===== src/rtl/cpu_mem_responder_pkg.sv =====
// cpu_mem_responder_pkg
//   Shared types and helpers for the CPU memory responder.
//   - req_sz_e     : CPU request size encoding (8/16/32/48 bits).
//   - resp_state_e : responder FSM states.
//   - beat_count() : number of 16-bit memory beats per request size.
//   - beat_wdata() : halfword k of the LSB-aligned 32-bit write data.
package cpu_mem_responder_pkg;

   localparam int unsigned MemBeatWidth = 16;

   typedef enum logic [1:0] {
      ReqDataSz8  = 2'd0,
      ReqDataSz16 = 2'd1,
      ReqDataSz32 = 2'd2,
      ReqDataSz48 = 2'd3
   } req_sz_e;

   typedef enum logic [1:0] {
      StIdle = 2'd0,
      StBeat = 2'd1,
      StDone = 2'd2
   } resp_state_e;

   function automatic logic [1:0] beat_count(req_sz_e sz);
      logic [1:0] n;
      unique case (sz)
         ReqDataSz8:  n = 2'd1;
         ReqDataSz16: n = 2'd1;
         ReqDataSz32: n = 2'd2;
         ReqDataSz48: n = 2'd3;
         default:     n = 2'd1;
      endcase
      return n;
   endfunction

   // Beats beyond the 32-bit write data read as zero (only 48-bit fetches get there).
   function automatic logic [MemBeatWidth-1:0] beat_wdata(logic [31:0] wd, logic [1:0] k);
      logic [47:0] ext;
      ext = {16'h0000, wd};
      return ext[{k, 4'b0000} +: MemBeatWidth];
   endfunction

endpackage


===== src/rtl/cpu_mem_responder_if.sv =====
// cpu_mem_responder_if
//   Bundles the CPU request/response signals and the 16-bit memory beat port.
//   Modports:
//   - slave  : responder view (takes CPU requests, drives memory beats).
//   - master : environment view (CPU plus memory/arbiter side).
//   Parameter ADDR_W is the CPU byte-address width; mem_addr is a halfword address.
interface cpu_mem_responder_if #(
   parameter int unsigned ADDR_W = 32
);
   logic              cpu_req_valid;
   logic              cpu_req_we;
   logic [1:0]        cpu_req_sz;
   logic [ADDR_W-1:0] cpu_req_addr;
   logic [31:0]       cpu_wr_data;
   logic              cpu_enable;
   logic [47:0]       cpu_data_in;
   logic              cpu_err;

   logic              mem_req;
   logic              mem_we;
   logic [ADDR_W-2:0] mem_addr;
   logic [1:0]        mem_be;
   logic [15:0]       mem_wdata;
   logic [15:0]       mem_rdata;
   logic              mem_ack;

   modport slave (
      input  cpu_req_valid, cpu_req_we, cpu_req_sz, cpu_req_addr, cpu_wr_data,
      output cpu_enable, cpu_data_in, cpu_err,
      output mem_req, mem_we, mem_addr, mem_be, mem_wdata,
      input  mem_rdata, mem_ack
   );

   modport master (
      output cpu_req_valid, cpu_req_we, cpu_req_sz, cpu_req_addr, cpu_wr_data,
      input  cpu_enable, cpu_data_in, cpu_err,
      input  mem_req, mem_we, mem_addr, mem_be, mem_wdata,
      output mem_rdata, mem_ack
   );
endinterface


===== src/rtl/cpu_mem_responder.sv =====
// cpu_mem_responder
//   Splits a CPU read/write request of 8/16/32/48 bits into 16-bit beats on a
//   synchronous memory port and returns little-endian read data to the CPU.
//   The CPU is stalled (cpu_enable low) while a request is in flight.
//   Ports:
//   - clk, rst_n : clock, asynchronous active-low reset.
//   - bus        : cpu_mem_responder_if.slave (CPU request side + memory beat side).
//   Parameters:
//   - ADDR_W      : CPU byte-address width.
//   - ACK_TIMEOUT : wait cycles allowed per beat before the request aborts with cpu_err.
module cpu_mem_responder
   import cpu_mem_responder_pkg::*;
#(
   parameter int unsigned ADDR_W      = 32,
   parameter int unsigned ACK_TIMEOUT = 255
) (
   input logic                clk,
   input logic                rst_n,
   cpu_mem_responder_if.slave bus
);

   localparam int unsigned HwW   = ADDR_W - 1;
   localparam int unsigned WaitW = $clog2(ACK_TIMEOUT + 1);

   resp_state_e        state_q, state_d;
   logic [1:0]         beat_q, beat_d;
   logic [1:0]         nbeats_q, nbeats_d;
   logic               we_q, we_d;
   req_sz_e            sz_q, sz_d;
   logic               byte_hi_q, byte_hi_d;
   logic [31:0]        wdata_q, wdata_d;
   logic [47:0]        shadow_q, shadow_d;
   logic [WaitW-1:0]   wait_q, wait_d;

   logic               cpu_enable_q, cpu_enable_d;
   logic [47:0]        cpu_data_q, cpu_data_d;
   logic               cpu_err_q, cpu_err_d;
   logic               mem_req_q, mem_req_d;
   logic               mem_we_q, mem_we_d;
   logic [HwW-1:0]     mem_addr_q, mem_addr_d;
   logic [1:0]         mem_be_q, mem_be_d;
   logic [15:0]        mem_wdata_q, mem_wdata_d;

   req_sz_e            req_sz;
   logic               req_illegal;
   logic               last_beat;
   logic               timed_out;

   assign req_sz      = req_sz_e'(bus.cpu_req_sz);
   // 48-bit is fetch-only; every multi-byte access must be halfword aligned.
   assign req_illegal = (req_sz == ReqDataSz48 && bus.cpu_req_we) ||
                        (req_sz != ReqDataSz8 && bus.cpu_req_addr[0]);
   assign last_beat   = (beat_q == nbeats_q - 2'd1);
   assign timed_out   = (wait_q == WaitW'(ACK_TIMEOUT - 1));

   always_comb begin
      state_d      = state_q;
      beat_d       = beat_q;
      nbeats_d     = nbeats_q;
      we_d         = we_q;
      sz_d         = sz_q;
      byte_hi_d    = byte_hi_q;
      wdata_d      = wdata_q;
      shadow_d     = shadow_q;
      wait_d       = wait_q;
      cpu_enable_d = cpu_enable_q;
      cpu_data_d   = cpu_data_q;
      cpu_err_d    = 1'b0;
      mem_req_d    = mem_req_q;
      mem_we_d     = mem_we_q;
      mem_addr_d   = mem_addr_q;
      mem_be_d     = mem_be_q;
      mem_wdata_d  = mem_wdata_q;

      unique case (state_q)
         StIdle: begin
            if (bus.cpu_req_valid && cpu_enable_q) begin
               if (req_illegal) begin
                  cpu_err_d = 1'b1;
               end else begin
                  we_d         = bus.cpu_req_we;
                  sz_d         = req_sz;
                  byte_hi_d    = bus.cpu_req_addr[0];
                  wdata_d      = bus.cpu_wr_data;
                  nbeats_d     = beat_count(req_sz);
                  beat_d       = 2'd0;
                  wait_d       = '0;
                  // Cleared so the final copy is already zero-extended.
                  shadow_d     = '0;
                  cpu_enable_d = 1'b0;
                  mem_req_d    = 1'b1;
                  mem_we_d     = bus.cpu_req_we;
                  mem_addr_d   = bus.cpu_req_addr[ADDR_W-1:1];
                  if (req_sz == ReqDataSz8) begin
                     mem_be_d    = bus.cpu_req_addr[0] ? 2'b10 : 2'b01;
                     mem_wdata_d = {bus.cpu_wr_data[7:0], bus.cpu_wr_data[7:0]};
                  end else begin
                     mem_be_d    = 2'b11;
                     mem_wdata_d = bus.cpu_wr_data[15:0];
                  end
                  state_d      = StBeat;
               end
            end
         end

         StBeat: begin
            if (bus.mem_ack) begin
               if (sz_q == ReqDataSz8) begin
                  shadow_d[7:0] = byte_hi_q ? bus.mem_rdata[15:8] : bus.mem_rdata[7:0];
               end else begin
                  shadow_d[{beat_q, 4'b0000} +: MemBeatWidth] = bus.mem_rdata;
               end
               wait_d = '0;
               if (last_beat) begin
                  mem_req_d = 1'b0;
                  state_d   = StDone;
               end else begin
                  // Next beat registered now so mem_req stays high without a bubble.
                  beat_d      = beat_q + 2'd1;
                  mem_addr_d  = mem_addr_q + HwW'(1);
                  mem_wdata_d = beat_wdata(wdata_q, beat_q + 2'd1);
               end
            end else if (timed_out) begin
               mem_req_d    = 1'b0;
               cpu_err_d    = 1'b1;
               cpu_enable_d = 1'b1;
               state_d      = StIdle;
            end else begin
               wait_d = wait_q + WaitW'(1);
            end
         end

         StDone: begin
            if (!we_q) begin
               cpu_data_d = shadow_q;
            end
            cpu_enable_d = 1'b1;
            state_d      = StIdle;
         end

         default: state_d = StIdle;
      endcase
   end

   always_ff @(posedge clk or negedge rst_n) begin
      if (!rst_n) begin
         state_q      <= StIdle;
         beat_q       <= 2'd0;
         nbeats_q     <= 2'd0;
         we_q         <= 1'b0;
         sz_q         <= ReqDataSz8;
         byte_hi_q    <= 1'b0;
         wdata_q      <= '0;
         shadow_q     <= '0;
         wait_q       <= '0;
         cpu_enable_q <= 1'b1;
         cpu_data_q   <= '0;
         cpu_err_q    <= 1'b0;
         mem_req_q    <= 1'b0;
         mem_we_q     <= 1'b0;
         mem_addr_q   <= '0;
         mem_be_q     <= 2'b00;
         mem_wdata_q  <= '0;
      end else begin
         state_q      <= state_d;
         beat_q       <= beat_d;
         nbeats_q     <= nbeats_d;
         we_q         <= we_d;
         sz_q         <= sz_d;
         byte_hi_q    <= byte_hi_d;
         wdata_q      <= wdata_d;
         shadow_q     <= shadow_d;
         wait_q       <= wait_d;
         cpu_enable_q <= cpu_enable_d;
         cpu_data_q   <= cpu_data_d;
         cpu_err_q    <= cpu_err_d;
         mem_req_q    <= mem_req_d;
         mem_we_q     <= mem_we_d;
         mem_addr_q   <= mem_addr_d;
         mem_be_q     <= mem_be_d;
         mem_wdata_q  <= mem_wdata_d;
      end
   end

   assign bus.cpu_enable  = cpu_enable_q;
   assign bus.cpu_data_in = cpu_data_q;
   assign bus.cpu_err     = cpu_err_q;
   assign bus.mem_req     = mem_req_q;
   assign bus.mem_we      = mem_we_q;
   assign bus.mem_addr    = mem_addr_q;
   assign bus.mem_be      = mem_be_q;
   assign bus.mem_wdata   = mem_wdata_q;

endmodule


===== src/flat_wrapper.sv =====
// flat-port wrapper written by rule: the top's interface ports become plain ports
module cpu_mem_responder_flat import cpu_mem_responder_pkg::*;
#(
   parameter int unsigned ADDR_W      = 32,
   parameter int unsigned ACK_TIMEOUT = 255
)
  (clk, rst_n, bus_cpu_req_valid, bus_cpu_req_we, bus_cpu_req_sz, bus_cpu_req_addr, bus_cpu_wr_data, bus_cpu_enable, bus_cpu_data_in, bus_cpu_err, bus_mem_req, bus_mem_we, bus_mem_addr, bus_mem_be, bus_mem_wdata, bus_mem_rdata, bus_mem_ack);
  cpu_mem_responder_if #(.ADDR_W(ADDR_W)) bus_i ();
  input logic clk;
  input logic rst_n;
  input wire logic [$bits(bus_i.cpu_req_valid)-1:0] bus_cpu_req_valid;
  input wire logic [$bits(bus_i.cpu_req_we)-1:0] bus_cpu_req_we;
  input wire logic [$bits(bus_i.cpu_req_sz)-1:0] bus_cpu_req_sz;
  input wire logic [$bits(bus_i.cpu_req_addr)-1:0] bus_cpu_req_addr;
  input wire logic [$bits(bus_i.cpu_wr_data)-1:0] bus_cpu_wr_data;
  output wire logic [$bits(bus_i.cpu_enable)-1:0] bus_cpu_enable;
  output wire logic [$bits(bus_i.cpu_data_in)-1:0] bus_cpu_data_in;
  output wire logic [$bits(bus_i.cpu_err)-1:0] bus_cpu_err;
  output wire logic [$bits(bus_i.mem_req)-1:0] bus_mem_req;
  output wire logic [$bits(bus_i.mem_we)-1:0] bus_mem_we;
  output wire logic [$bits(bus_i.mem_addr)-1:0] bus_mem_addr;
  output wire logic [$bits(bus_i.mem_be)-1:0] bus_mem_be;
  output wire logic [$bits(bus_i.mem_wdata)-1:0] bus_mem_wdata;
  input wire logic [$bits(bus_i.mem_rdata)-1:0] bus_mem_rdata;
  input wire logic [$bits(bus_i.mem_ack)-1:0] bus_mem_ack;
  assign bus_i.cpu_req_valid = bus_cpu_req_valid;
  assign bus_i.cpu_req_we = bus_cpu_req_we;
  assign bus_i.cpu_req_sz = bus_cpu_req_sz;
  assign bus_i.cpu_req_addr = bus_cpu_req_addr;
  assign bus_i.cpu_wr_data = bus_cpu_wr_data;
  assign bus_cpu_enable = bus_i.cpu_enable;
  assign bus_cpu_data_in = bus_i.cpu_data_in;
  assign bus_cpu_err = bus_i.cpu_err;
  assign bus_mem_req = bus_i.mem_req;
  assign bus_mem_we = bus_i.mem_we;
  assign bus_mem_addr = bus_i.mem_addr;
  assign bus_mem_be = bus_i.mem_be;
  assign bus_mem_wdata = bus_i.mem_wdata;
  assign bus_i.mem_rdata = bus_mem_rdata;
  assign bus_i.mem_ack = bus_mem_ack;
  cpu_mem_responder #(.ADDR_W(ADDR_W), .ACK_TIMEOUT(ACK_TIMEOUT)) u_core (.clk(clk), .rst_n(rst_n), .bus(bus_i));
endmodule

===== config.mk =====
export PLATFORM = asap7
export DESIGN_NAME = cpu_mem_responder_flat
export DESIGN_NICKNAME = d
export VERILOG_FILES = /design/src/rtl/cpu_mem_responder_pkg.sv /design/src/rtl/cpu_mem_responder_if.sv /design/src/rtl/cpu_mem_responder.sv /design/src/flat_wrapper.sv
export SDC_FILE = /design/constraint.sdc
export NUM_CORES = 1
export LEC_CHECK = 0
export ABC_AREA = 1
export BUFFER_PORTS_ARGS = -buffer_cell BUFx3_ASAP7_75t_R
export CORE_MARGIN = 1.2
export CORE_UTILIZATION = 30
export CORNER = WC
export DETAILED_ROUTE_END_ITERATION = 6
export SETUP_SLACK_MARGIN = 2.0
export SLEW_MARGIN = 10
export SYNTH_ARGS = -nofsm -noshare
export SYNTH_HDL_FRONTEND = slang
export SYNTH_SLANG_ARGS = --single-unit

===== constraint.sdc =====
# times in ps, capacitances in fF
create_clock -name clk -period 530 [get_ports clk]
set_input_delay 132.5 -clock clk [delete_from_list [all_inputs] [get_ports clk]]
set_output_delay 132.5 -clock clk [all_outputs]
set_load 2 [all_outputs]

==> results of run 1 <==
[report_power, final]
group / internal (uW) / switching, uW
clock: 196 / 168
sequential: 221 / 0
combinational: 14.7 / 23.4
total: 432 / 192
[synth_stat cells (all sizes together)]
library cell	n
OAI21	165
NAND2	139
NOR2	176
AND2	38
AO31	1
XOR2	5
TIEHI	1
NOR3	1
AO21	120
AOI21	39
OR2	6
BUF	60
OA21	24
AND3	12
AO22	4
AO32	9
OAI22	3
DFFASRHQN	197
INV	213
OR3	7
XNOR2	2
OA211	8
NAND3	9
AOI22	3
[how the worst max path moves through the flow]
stage	from	end	slack, ps	cells after the start
floorplan	bus_cpu_req_sz[0]	u_core.shadow_q[5]	75	8
global placement	u_core.state_q[1]	u_core.shadow_q[41]	12	7
detailed placement	u_core.state_q[0]	u_core.shadow_q[39]	6	6
CTS	u_core.state_q[0]	u_core.shadow_q[33]	17	6
global route	u_core.state_q[1]	u_core.shadow_q[16]	8	10
finish	u_core.state_q[0]	u_core.shadow_q[33]	22	6
[sequential cells by signal, summed over array words and instances (netlist names), 8 cells and up]
signal	flops
u_core.shadow_q	48
u_core.bus.mem_wdata	16
u_core.bus.mem_addr	31
u_core.wdata_q	32
u_core.wait_q	8
u_core.bus.cpu_data_in	48
[metal layers]
metal  wire length, um  share of wire [%]  vias up
M1                   -                  -     4496
M2                1630                 41     6557
M3                1960                 49      496
M4                 290                7.2      128
M5                 122                3.0        0
M6                   0                  0        0
M7                   0                  0        -
[layout make-up]
class	instances	area (um^2)
tie	197	8.62
inverter	213	9.54
sequential	197	74.7
multi-input combinational	771	77.6
tap	174	5.07
clock buffer	18	5.51
timing repair buffer	239	21.7
fill	2738	348
clock inverter	14	3.78
[metrics by stage]
step	util, %	instances	total power (uW)	hold WS, ps
6_report	37.3	1823	626	26.2
5_1_grt	37.3	1823	647	27.7
4_1_cts	37.2	1823	633	29.5
3_5_place_dp	35.5	1788	267	85.0
3_3_place_gp	35.5	1788	267	83.7
2_1_floorplan	-	1438	243	80.7
[logic make-up after synthesis]
group / share of synthesized area [%]
AOI/OAI and AO/OA: 24.1
xor gates and xnor gates: 0.670
DFF: 44.5
buffers and inverters: 9.17
and+or+nand+nor: 21.5
other: 0.0261
[what timing repair did]
| action | 4_1_cts | 5_1_grt |
|---|---|---|
| pin swaps | 0 | 0 |
| setup buffers | 3 | 0 |
| setup endpoints to repair | 10 | 13 |
| resized for setup | 1 | 2 |
==> reports/qor.yml, run 1 <==
status: "finished clean"
area_growth_pct: 23.2
worst_pin_slew_ps: 217
path_max_fanout: 56
yosys.area.top_type: "DFFASRHQNx1"
irDropWorstVdd_v: 0.00157
io_buffers: 187
grt_max_degree: 70
grt_use_total_pct: 7.28
diodes: 0
post-place-ws_ps: 6.01
via_per_inst: 6.41
cp_top_family: "buffers and inverters"
hold_viol_final: 0
grt-busiest-layer: "M2"
layout_common_cells: "INVx1 (205), DFFASRHQNx1 (197), TIEHIx1 (197)"
die_area_um2: 678
cp.arrival_ps: 586
nNetsFinal: 1723
maxCapViolCount: 0
layout_commonest_cell: "INVx1"
cts_tree: "done"
route.detailed.drc: 0
power_density_nw_per_um2: 3030
avgSynthCellArea_um2: 0.135
placed_area_um2: 197
cts_sinks: 197
drt_pre_antenna_iters: 3
synth_top_area_share_pct: 44.5
synth_area_um2: 168
slew-limit-headroom_pct: 32.1
max_stage_delay_ps: 126
cts_hold_buf: 0
rsz0062_at_grt: "no"
vias: 11700
overflow: 0
place_hpwl_um: 3110
setup_ws_ps: 21.5
finClkSkew_ps: 17.4
crit_buf_inv: 2
synth.area.top_cells: "DFFASRHQNx1 (45%), OAI21x1 (11%), NOR2x1 (9.0%)"
hp-class: "in2async"
ctsHtreeMaxLevel: 4
ff2ff_setup_slack_ps: 22
grt_pass1_vias: 10900
clockBufferDepth: 2
wirelength_um: 4010
cts-root-buf: "BUFx8"
grt_first_pass_wirelength_um: 6120
r2r_start: "u_core.state_q[0]"
r2r_end: "u_core.shadow_q[33]"
ys_seq_area_share_pct: 44.5
setup_tns_ps: 0
clock_latency_ps: 127
cts_buffers: 17
gp_congestion: 0.557
syn-instance-count: 1242
crit_required_ps: 608
synth_warnings: 1
clk_pin_slew_ps: 23
setup_viol: 0
fmax_mhz: 1970
drive_above_1_share_pct: 23.5
p_leak_uw: 2.56
fp-row-count: 87
wl_per_cell_um: 2.20
final_max_slew_viol_count: 0
post-route-min-period_ps: 508
io_pins: 188
worstSetupPathType: "reg2reg"
crit_path_top_delay_cell: "DFFASRHQNx1"
drt-initial-drc-count: 260
reg2reg_depth: 6
path_common_cell: "OAI21x1"
use_m4_pct: 2.56
core_area_um2: 554
gr-usage-m3_pct: 14.4
fp.dieH_um: 26.0
start_util_pct: 30.2
use_m2_pct: 16.8
final_area_um2: 207
dieWidth_um: 26.0
crit_path_start_kind: "flop"
worstPathCellList: "NOR2x2 -> BUFx6f -> AND2x4 -> BUFx5 -> OAI21x1 -> OAI21x1"
end_kind: "flop"
ant_nets: 0
fin_crit_sh_pct: 95.9
synth-seq-cells: 197
synth.distinct_cells: 35
No activity file was read; power rests on OpenSTA's default activity.
==> run 2, diff against run 1 <==
--- a/config.mk
+++ b/config.mk
@@ -7,6 +7,7 @@
 export LEC_CHECK = 0
 export ABC_AREA = 1
 export BUFFER_PORTS_ARGS = -buffer_cell BUFx3_ASAP7_75t_R
+export CORE_ASPECT_RATIO = 1.5
 export CORE_MARGIN = 1.2
 export CORE_UTILIZATION = 30
 export CORNER = WC
@@ -16,3 +17,4 @@
 export SYNTH_ARGS = -nofsm -noshare
 export SYNTH_HDL_FRONTEND = slang
 export SYNTH_SLANG_ARGS = --single-unit
+export TNS_END_PERCENT = 100
==> reports/qor.yml, run 2 (same netlist as run 1, synthesis figures left out) <==
status: "finished clean"
placed_area_um2: 197  # +0.12%
area_growth_pct: 22.6
final_max_slew_viol_count: 0  # unchanged
cp.arrival_ps: 581  # -5 ps
diodes: 0  # unchanged
io_buffers: 187  # unchanged
grt_first_pass_wirelength_um: 6190  # +1.1%
setup_tns_ps: 0  # unchanged
finalPower_uw: 621  # -0.94%
final_area_um2: 206  # -0.50%
ctsHtreeMaxLevel: 4  # unchanged
maxCapViolCount: 0  # unchanged
fill_cells: 2775  # +1.4%
cts-root-buf: "BUFx8"
hold_viol_final: 0  # unchanged
post-route-min-period_ps: 503  # -5.35 ps
irDropWorstVdd_v: 0.00244  # +55%
wl_per_cell_um: 2.14  # -2.5%
gp_congestion: 0.532  # -4.4%
grt_use_total_pct: 7.13  # -0.15 points
multi_input_area_um2: 77.6  # about the same
dieWidth_um: 21.7  # -17%
seq_area_um2: 74.7  # unchanged
ff2ff_setup_slack_ps: 27  # +5 ps
p_leak_uw: 2.50  # -2.1%
max_stage_delay_ps: 108  # -18 ps
layout_common_cells: "INVx1 (205), DFFASRHQNx1 (197), TIEHIx1 (197)"
drt-initial-drc-count: 197  # -24%
worstPathCellList: "INVx3 -> NOR2x2 -> AND2x4 -> INVx3 -> OAI21x1 -> NAND2x2 -> BUFx5 -> OAI21x1 -> OAI21x1"
fin_crit_sh_pct: 94.9  # -1.0 points
crit_required_ps: 608  # about the same
via_per_inst: 6.29  # -1.9%
nNetsFinal: 1714  # -0.52%
cts_sinks: 197  # unchanged
crit_path_top_delay_cell: "DFFASRHQNx1"
grt_pass1_vias: 11100  # +1.4%
path_max_fanout: 33  # -41%
hp-class: "in2async"
rsz0062_at_grt: "no"
grt_max_degree: 60  # -14%
setup_viol: 0  # unchanged
core_area_um2: 550  # -0.74%
cts_buffers: 17  # unchanged
final_core_util_pct: 37.4  # +0.091 points
clk_pin_slew_ps: 23  # about the same
clock_latency_ps: 119  # -8 ps
drt_pre_antenna_iters: 5  # +2
fmax_mhz: 1990  # +1.1%
crit_path_start_kind: "flop"
fp-row-count: 106  # +22%
route.detailed.drc: 0  # unchanged
worstSetupPathType: "reg2reg"
drive_above_1_share_pct: 23.0  # -0.48 points
place_hpwl_um: 3060  # -1.6%
end_kind: "flop"
ant_nets: 0  # unchanged
io_pins: 188  # unchanged
finClkSkew_ps: 9.40  # -8.04 ps
cts_setup_buffers: 0  # -3
cts_tree: "done"
start_util_pct: 30.5  # +0.23 points
power_density_nw_per_um2: 3020  # -0.44%
path_common_cell: "OAI21x1"
vias: 11600  # -0.31%
layout_commonest_cell: "INVx1"
fp.dieH_um: 31.4  # +20%
wirelength_um: 3970  # -0.90%
hold_ws_ps: 29.3  # +3.15 ps
overflow: 0  # unchanged
slew-limit-headroom_pct: 38.2  # +6.0 points
worst_pin_slew_ps: 198  # -19.3 ps
clockBufferDepth: 2  # unchanged
die_area_um2: 680  # +0.35%
==> run 2: cell types whose count changed in the layout (fill, tap and decap cells not counted), sizes merged <==
cell / previous run / this run
BUF: 257 / 252
CKINVDC: 9 / 5
==> run 2: worst paths after layout <==
check	end	start	cells past startpoint
setup reg to reg	u_core.shadow_q[21]	u_core.state_q[1]	9
max in group asynchronous	u_core.bus.mem_wdata[6]	rst_n	2
hold reg to reg	u_core.bus.mem_be[0]	u_core.bus.mem_be[0]	1
min in group clk	u_core.wdata_q[16]	bus_cpu_wr_data[16]	2
hold / removal	u_core.bus.cpu_data_in[45]	rst_n	1
setup / recovery	u_core.shadow_q[21]	u_core.state_q[1]	9
==> run 2: worst max-delay path: cells and delay by family, from the launching register on <==
kind / cells / cell delay (ps)
DFF: 1 / 108
and+or+nand+nor: 3 / 113
buffers and inverters: 3 / 132
AOI/OAI and AO/OA: 3 / 97
==> run 2: repair_timing <==
item,4_1_cts,5_1_grt
resized for setup,0,1
setup endpoints to repair,0,1
hold buffers,0,0
==> run 2: final cells by class <==
type,instances,area share [%]
tie cells,197,4.19
repair buffers,230,9.99
clock inverters,10,1.09
multi-input cells,771,37.8
clock buffers,22,2.99
flip-flops and latches,197,36.3
inverters,213,4.64
well taps,212,3.01
==> run 2: per-stage QoR <==
stage,setup slack [ps],instances
6_report,26.9,1852
5_1_grt,2.22,1852
4_1_cts,17.8,1852
3_5_place_dp,6.70,1820
3_3_place_gp,6.86,1820
2_1_floorplan,75.0,1438
==> run 2: layer usage <==
layer / routed length [um] / global-route usage (%) / vias up
M4: 233 / 1.91 / 112
M2: 1520 / 15.4 / 6573
M7: 0 / 0 / -
M6: 0 / 0 / 0
M3: 2070 / 15.1 / 478
M1: - / - / 4478
M5: 146 / 2.32 / 0
==> run 2: power by group <==
part	internal [uW]	leakage (uW)	switching [uW]	total, uW
registers	222	0.436	0	222
clock network	205	0.154	154	359
logic	14.6	1.91	23.5	40.1
==> run 3, diff against run 2 <==
--- a/config.mk
+++ b/config.mk
@@ -8,7 +8,7 @@
 export ABC_AREA = 1
 export BUFFER_PORTS_ARGS = -buffer_cell BUFx3_ASAP7_75t_R
 export CORE_ASPECT_RATIO = 1.5
-export CORE_MARGIN = 1.2
+export CORE_MARGIN = 1
 export CORE_UTILIZATION = 30
 export CORNER = WC
 export DETAILED_ROUTE_END_ITERATION = 6
==> reports/qor.yml, run 3 (same netlist as run 1, synthesis figures left out) <==
path_max_fanout: 22  # -33%
maxCapViolCount: 0  # unchanged
power_density_nw_per_um2: 2990  # -1.1%
io_buffers: 187  # unchanged
p_leak_uw: 2.54  # +1.3%
cts_hold_buf: 0  # unchanged
final_area_um2: 207  # +0.67%
p_clk_share_pct: 57.6  # -0.2 points
grt_first_pass_wirelength_um: 6010  # -2.8%
cts-root-buf: "BUFx8"
grt_pass1_vias: 11100  # -0.081%
end_kind: "flop"
io_pins: 188  # unchanged
clk_pin_slew_ps: 25  # +2 ps
finClkSkew_ps: 11.1  # +1.66 ps
clockBufferDepth: 2  # unchanged
worst_pin_slew_ps: 233  # +35.0 ps
dp.cells: 1826  # +0.33%
core_area_um2: 550  # unchanged
power_frac_comb_pct: 6.5  # about the same
p_int_uw: 428  # -3.0%
clock_latency_ps: 120  # about the same
die_area_um2: 659  # -3.1%
route.detailed.drc: 0  # unchanged
instances_no_fill: 1859  # +0.38%
vias: 11600  # -0.094%
cts_sinks: 197  # unchanged
ant_nets: 0  # unchanged
reg2reg_depth: 10  # +1
crit_path_start_kind: "flop"
start_util_pct: 30.5  # unchanged
rsz0062_at_grt: "no"
cts_buffers: 17  # unchanged
fin_crit_sh_pct: 95.7  # +0.74 points
overflow: 0  # unchanged
grt_max_degree: 69  # +15%
fp.dieH_um: 31.0  # -1.3%
hp-class: "in2async"
placed_area_um2: 198  # +0.41%
layout_common_cells: "INVx1 (205), DFFASRHQNx1 (197), TIEHIx1 (197)"
setup_viol: 0  # unchanged
area_growth_pct: 23.4
via_per_inst: 6.26  # -0.47%
crit_required_ps: 611  # +3 ps
layout_commonest_cell: "INVx1"
worstSetupPathType: "reg2reg"
drt_pre_antenna_iters: 4  # -1
hold_ws_ps: 35.5  # +6.15 ps
p_switching_uw: 188  # +5.9%
dieWidth_um: 21.3  # -1.8%
drt-initial-drc-count: 224  # +14%
wl_per_cell_um: 2.10  # -2.1%
nNetsFinal: 1721  # +0.41%
slew-limit-headroom_pct: 27.2  # -11 points
wirelength_um: 3900  # -1.7%
status: "finished clean"
fmax_mhz: 1970  # -0.77%
cts_tree: "done"
switching_share_pct: 30.4  # +1.8 points
fp-row-count: 106  # unchanged
post-route-min-period_ps: 507  # +3.90 ps
grt_use_total_pct: 7.22  # +0.091 points
cp.arrival_ps: 588  # +7 ps
seq_power_share_pct: 35.9  # about the same
place_hpwl_um: 3020  # -1.1%
drive_above_1_share_pct: 23.3  # +0.33 points
ctsHtreeMaxLevel: 4  # unchanged
hold_viol_final: 0  # unchanged
irDropWorstVdd_v: 0.00245  # +0.57%
diodes: 0  # unchanged
final_max_slew_viol_count: 0  # unchanged
gp_congestion: 0.552  # +3.7%
## run 3: cell types whose count changed in the layout (fill, tap and decap cells not counted), sizes merged
cell     before  now
CKINVDC       5    8
INV         218  219
BUF         252  255
## run 3: repair_timing
item                                    in CTS  in global routing
resized for setup                            2                  1
setup buffers                                0                  1
endpoints found under the setup margin       9                 31
## run 3: layer usage
layer	global-route usage [%]	wire, um	vias up
M1	-	-	4492
M2	15.8	1500	6513
M3	15.3	2020	517
M4	1.93	256	108
M5	2.13	122	0
M6	0	0	0
M7	0	0	-
## run 3: metrics by stage
step / total power [uW] / setup TNS, ps / utilization [%] / setup slack, ps
after floorplan: 243 / 0 / - / 75.0
after CTS: 624 / 0 / 37.6 / 3.11
final: 618 / 0 / 37.6 / 23.0
after detailed placement: 267 / -5.58 / 36.0 / -2.74
after global routing: 637 / 0 / 37.6 / 2.49
after global placement: 267 / 0 / 36.0 / 6.92
## run 3: power groups by stage
stage          logic [uW]  registers [uW]  clock network [uW]
2_1_floorplan        15.9             227                   0
3_3_place_gp         40.1             227                   0
4_1_cts              40.2             222                 362
3_5_place_dp         40.1             227                   0
6_report             40.2             222                 356
5_1_grt              42.9             222                 373
## run 3: path summary, 6_finish.rpt
kind                                      startpoint                      end  slack [ps]
worst max-delay path               u_core.state_q[1]  u_core.bus.mem_addr[29]          23
worst min-delay path                           rst_n      u_core.shadow_q[42]          35
worst max register to register     u_core.state_q[1]  u_core.bus.mem_addr[29]          23
worst min register to register  u_core.bus.mem_be[0]     u_core.bus.mem_be[0]          84
max in group asynchronous                      rst_n  u_core.bus.mem_addr[15]         336
min in group clk                 bus_cpu_wr_data[17]       u_core.wdata_q[17]          39
## run 3: worst max-delay path, cell delays in order (launching register included)
cell,delay [ps]
DFFASRHQNx1,108
INVx3,24
NOR2x2,29
AND2x4,42
INVx3,16
OAI21x1,32
BUFx6f,43
NAND2x2,53
BUFx12f,55
NAND2x1,28
OAI21x1,16
## run 3: layout make-up
cell class              count  area [um^2]
flip-flops and latches    197         74.7
inverters                 213         9.54
multi-input cells         771         77.6
clock buffers              18         5.48
repair buffers            237         21.5
well taps                 212         6.18
fillers                  2765          343
clock inverters            14         3.31
tie cells                 197         8.62
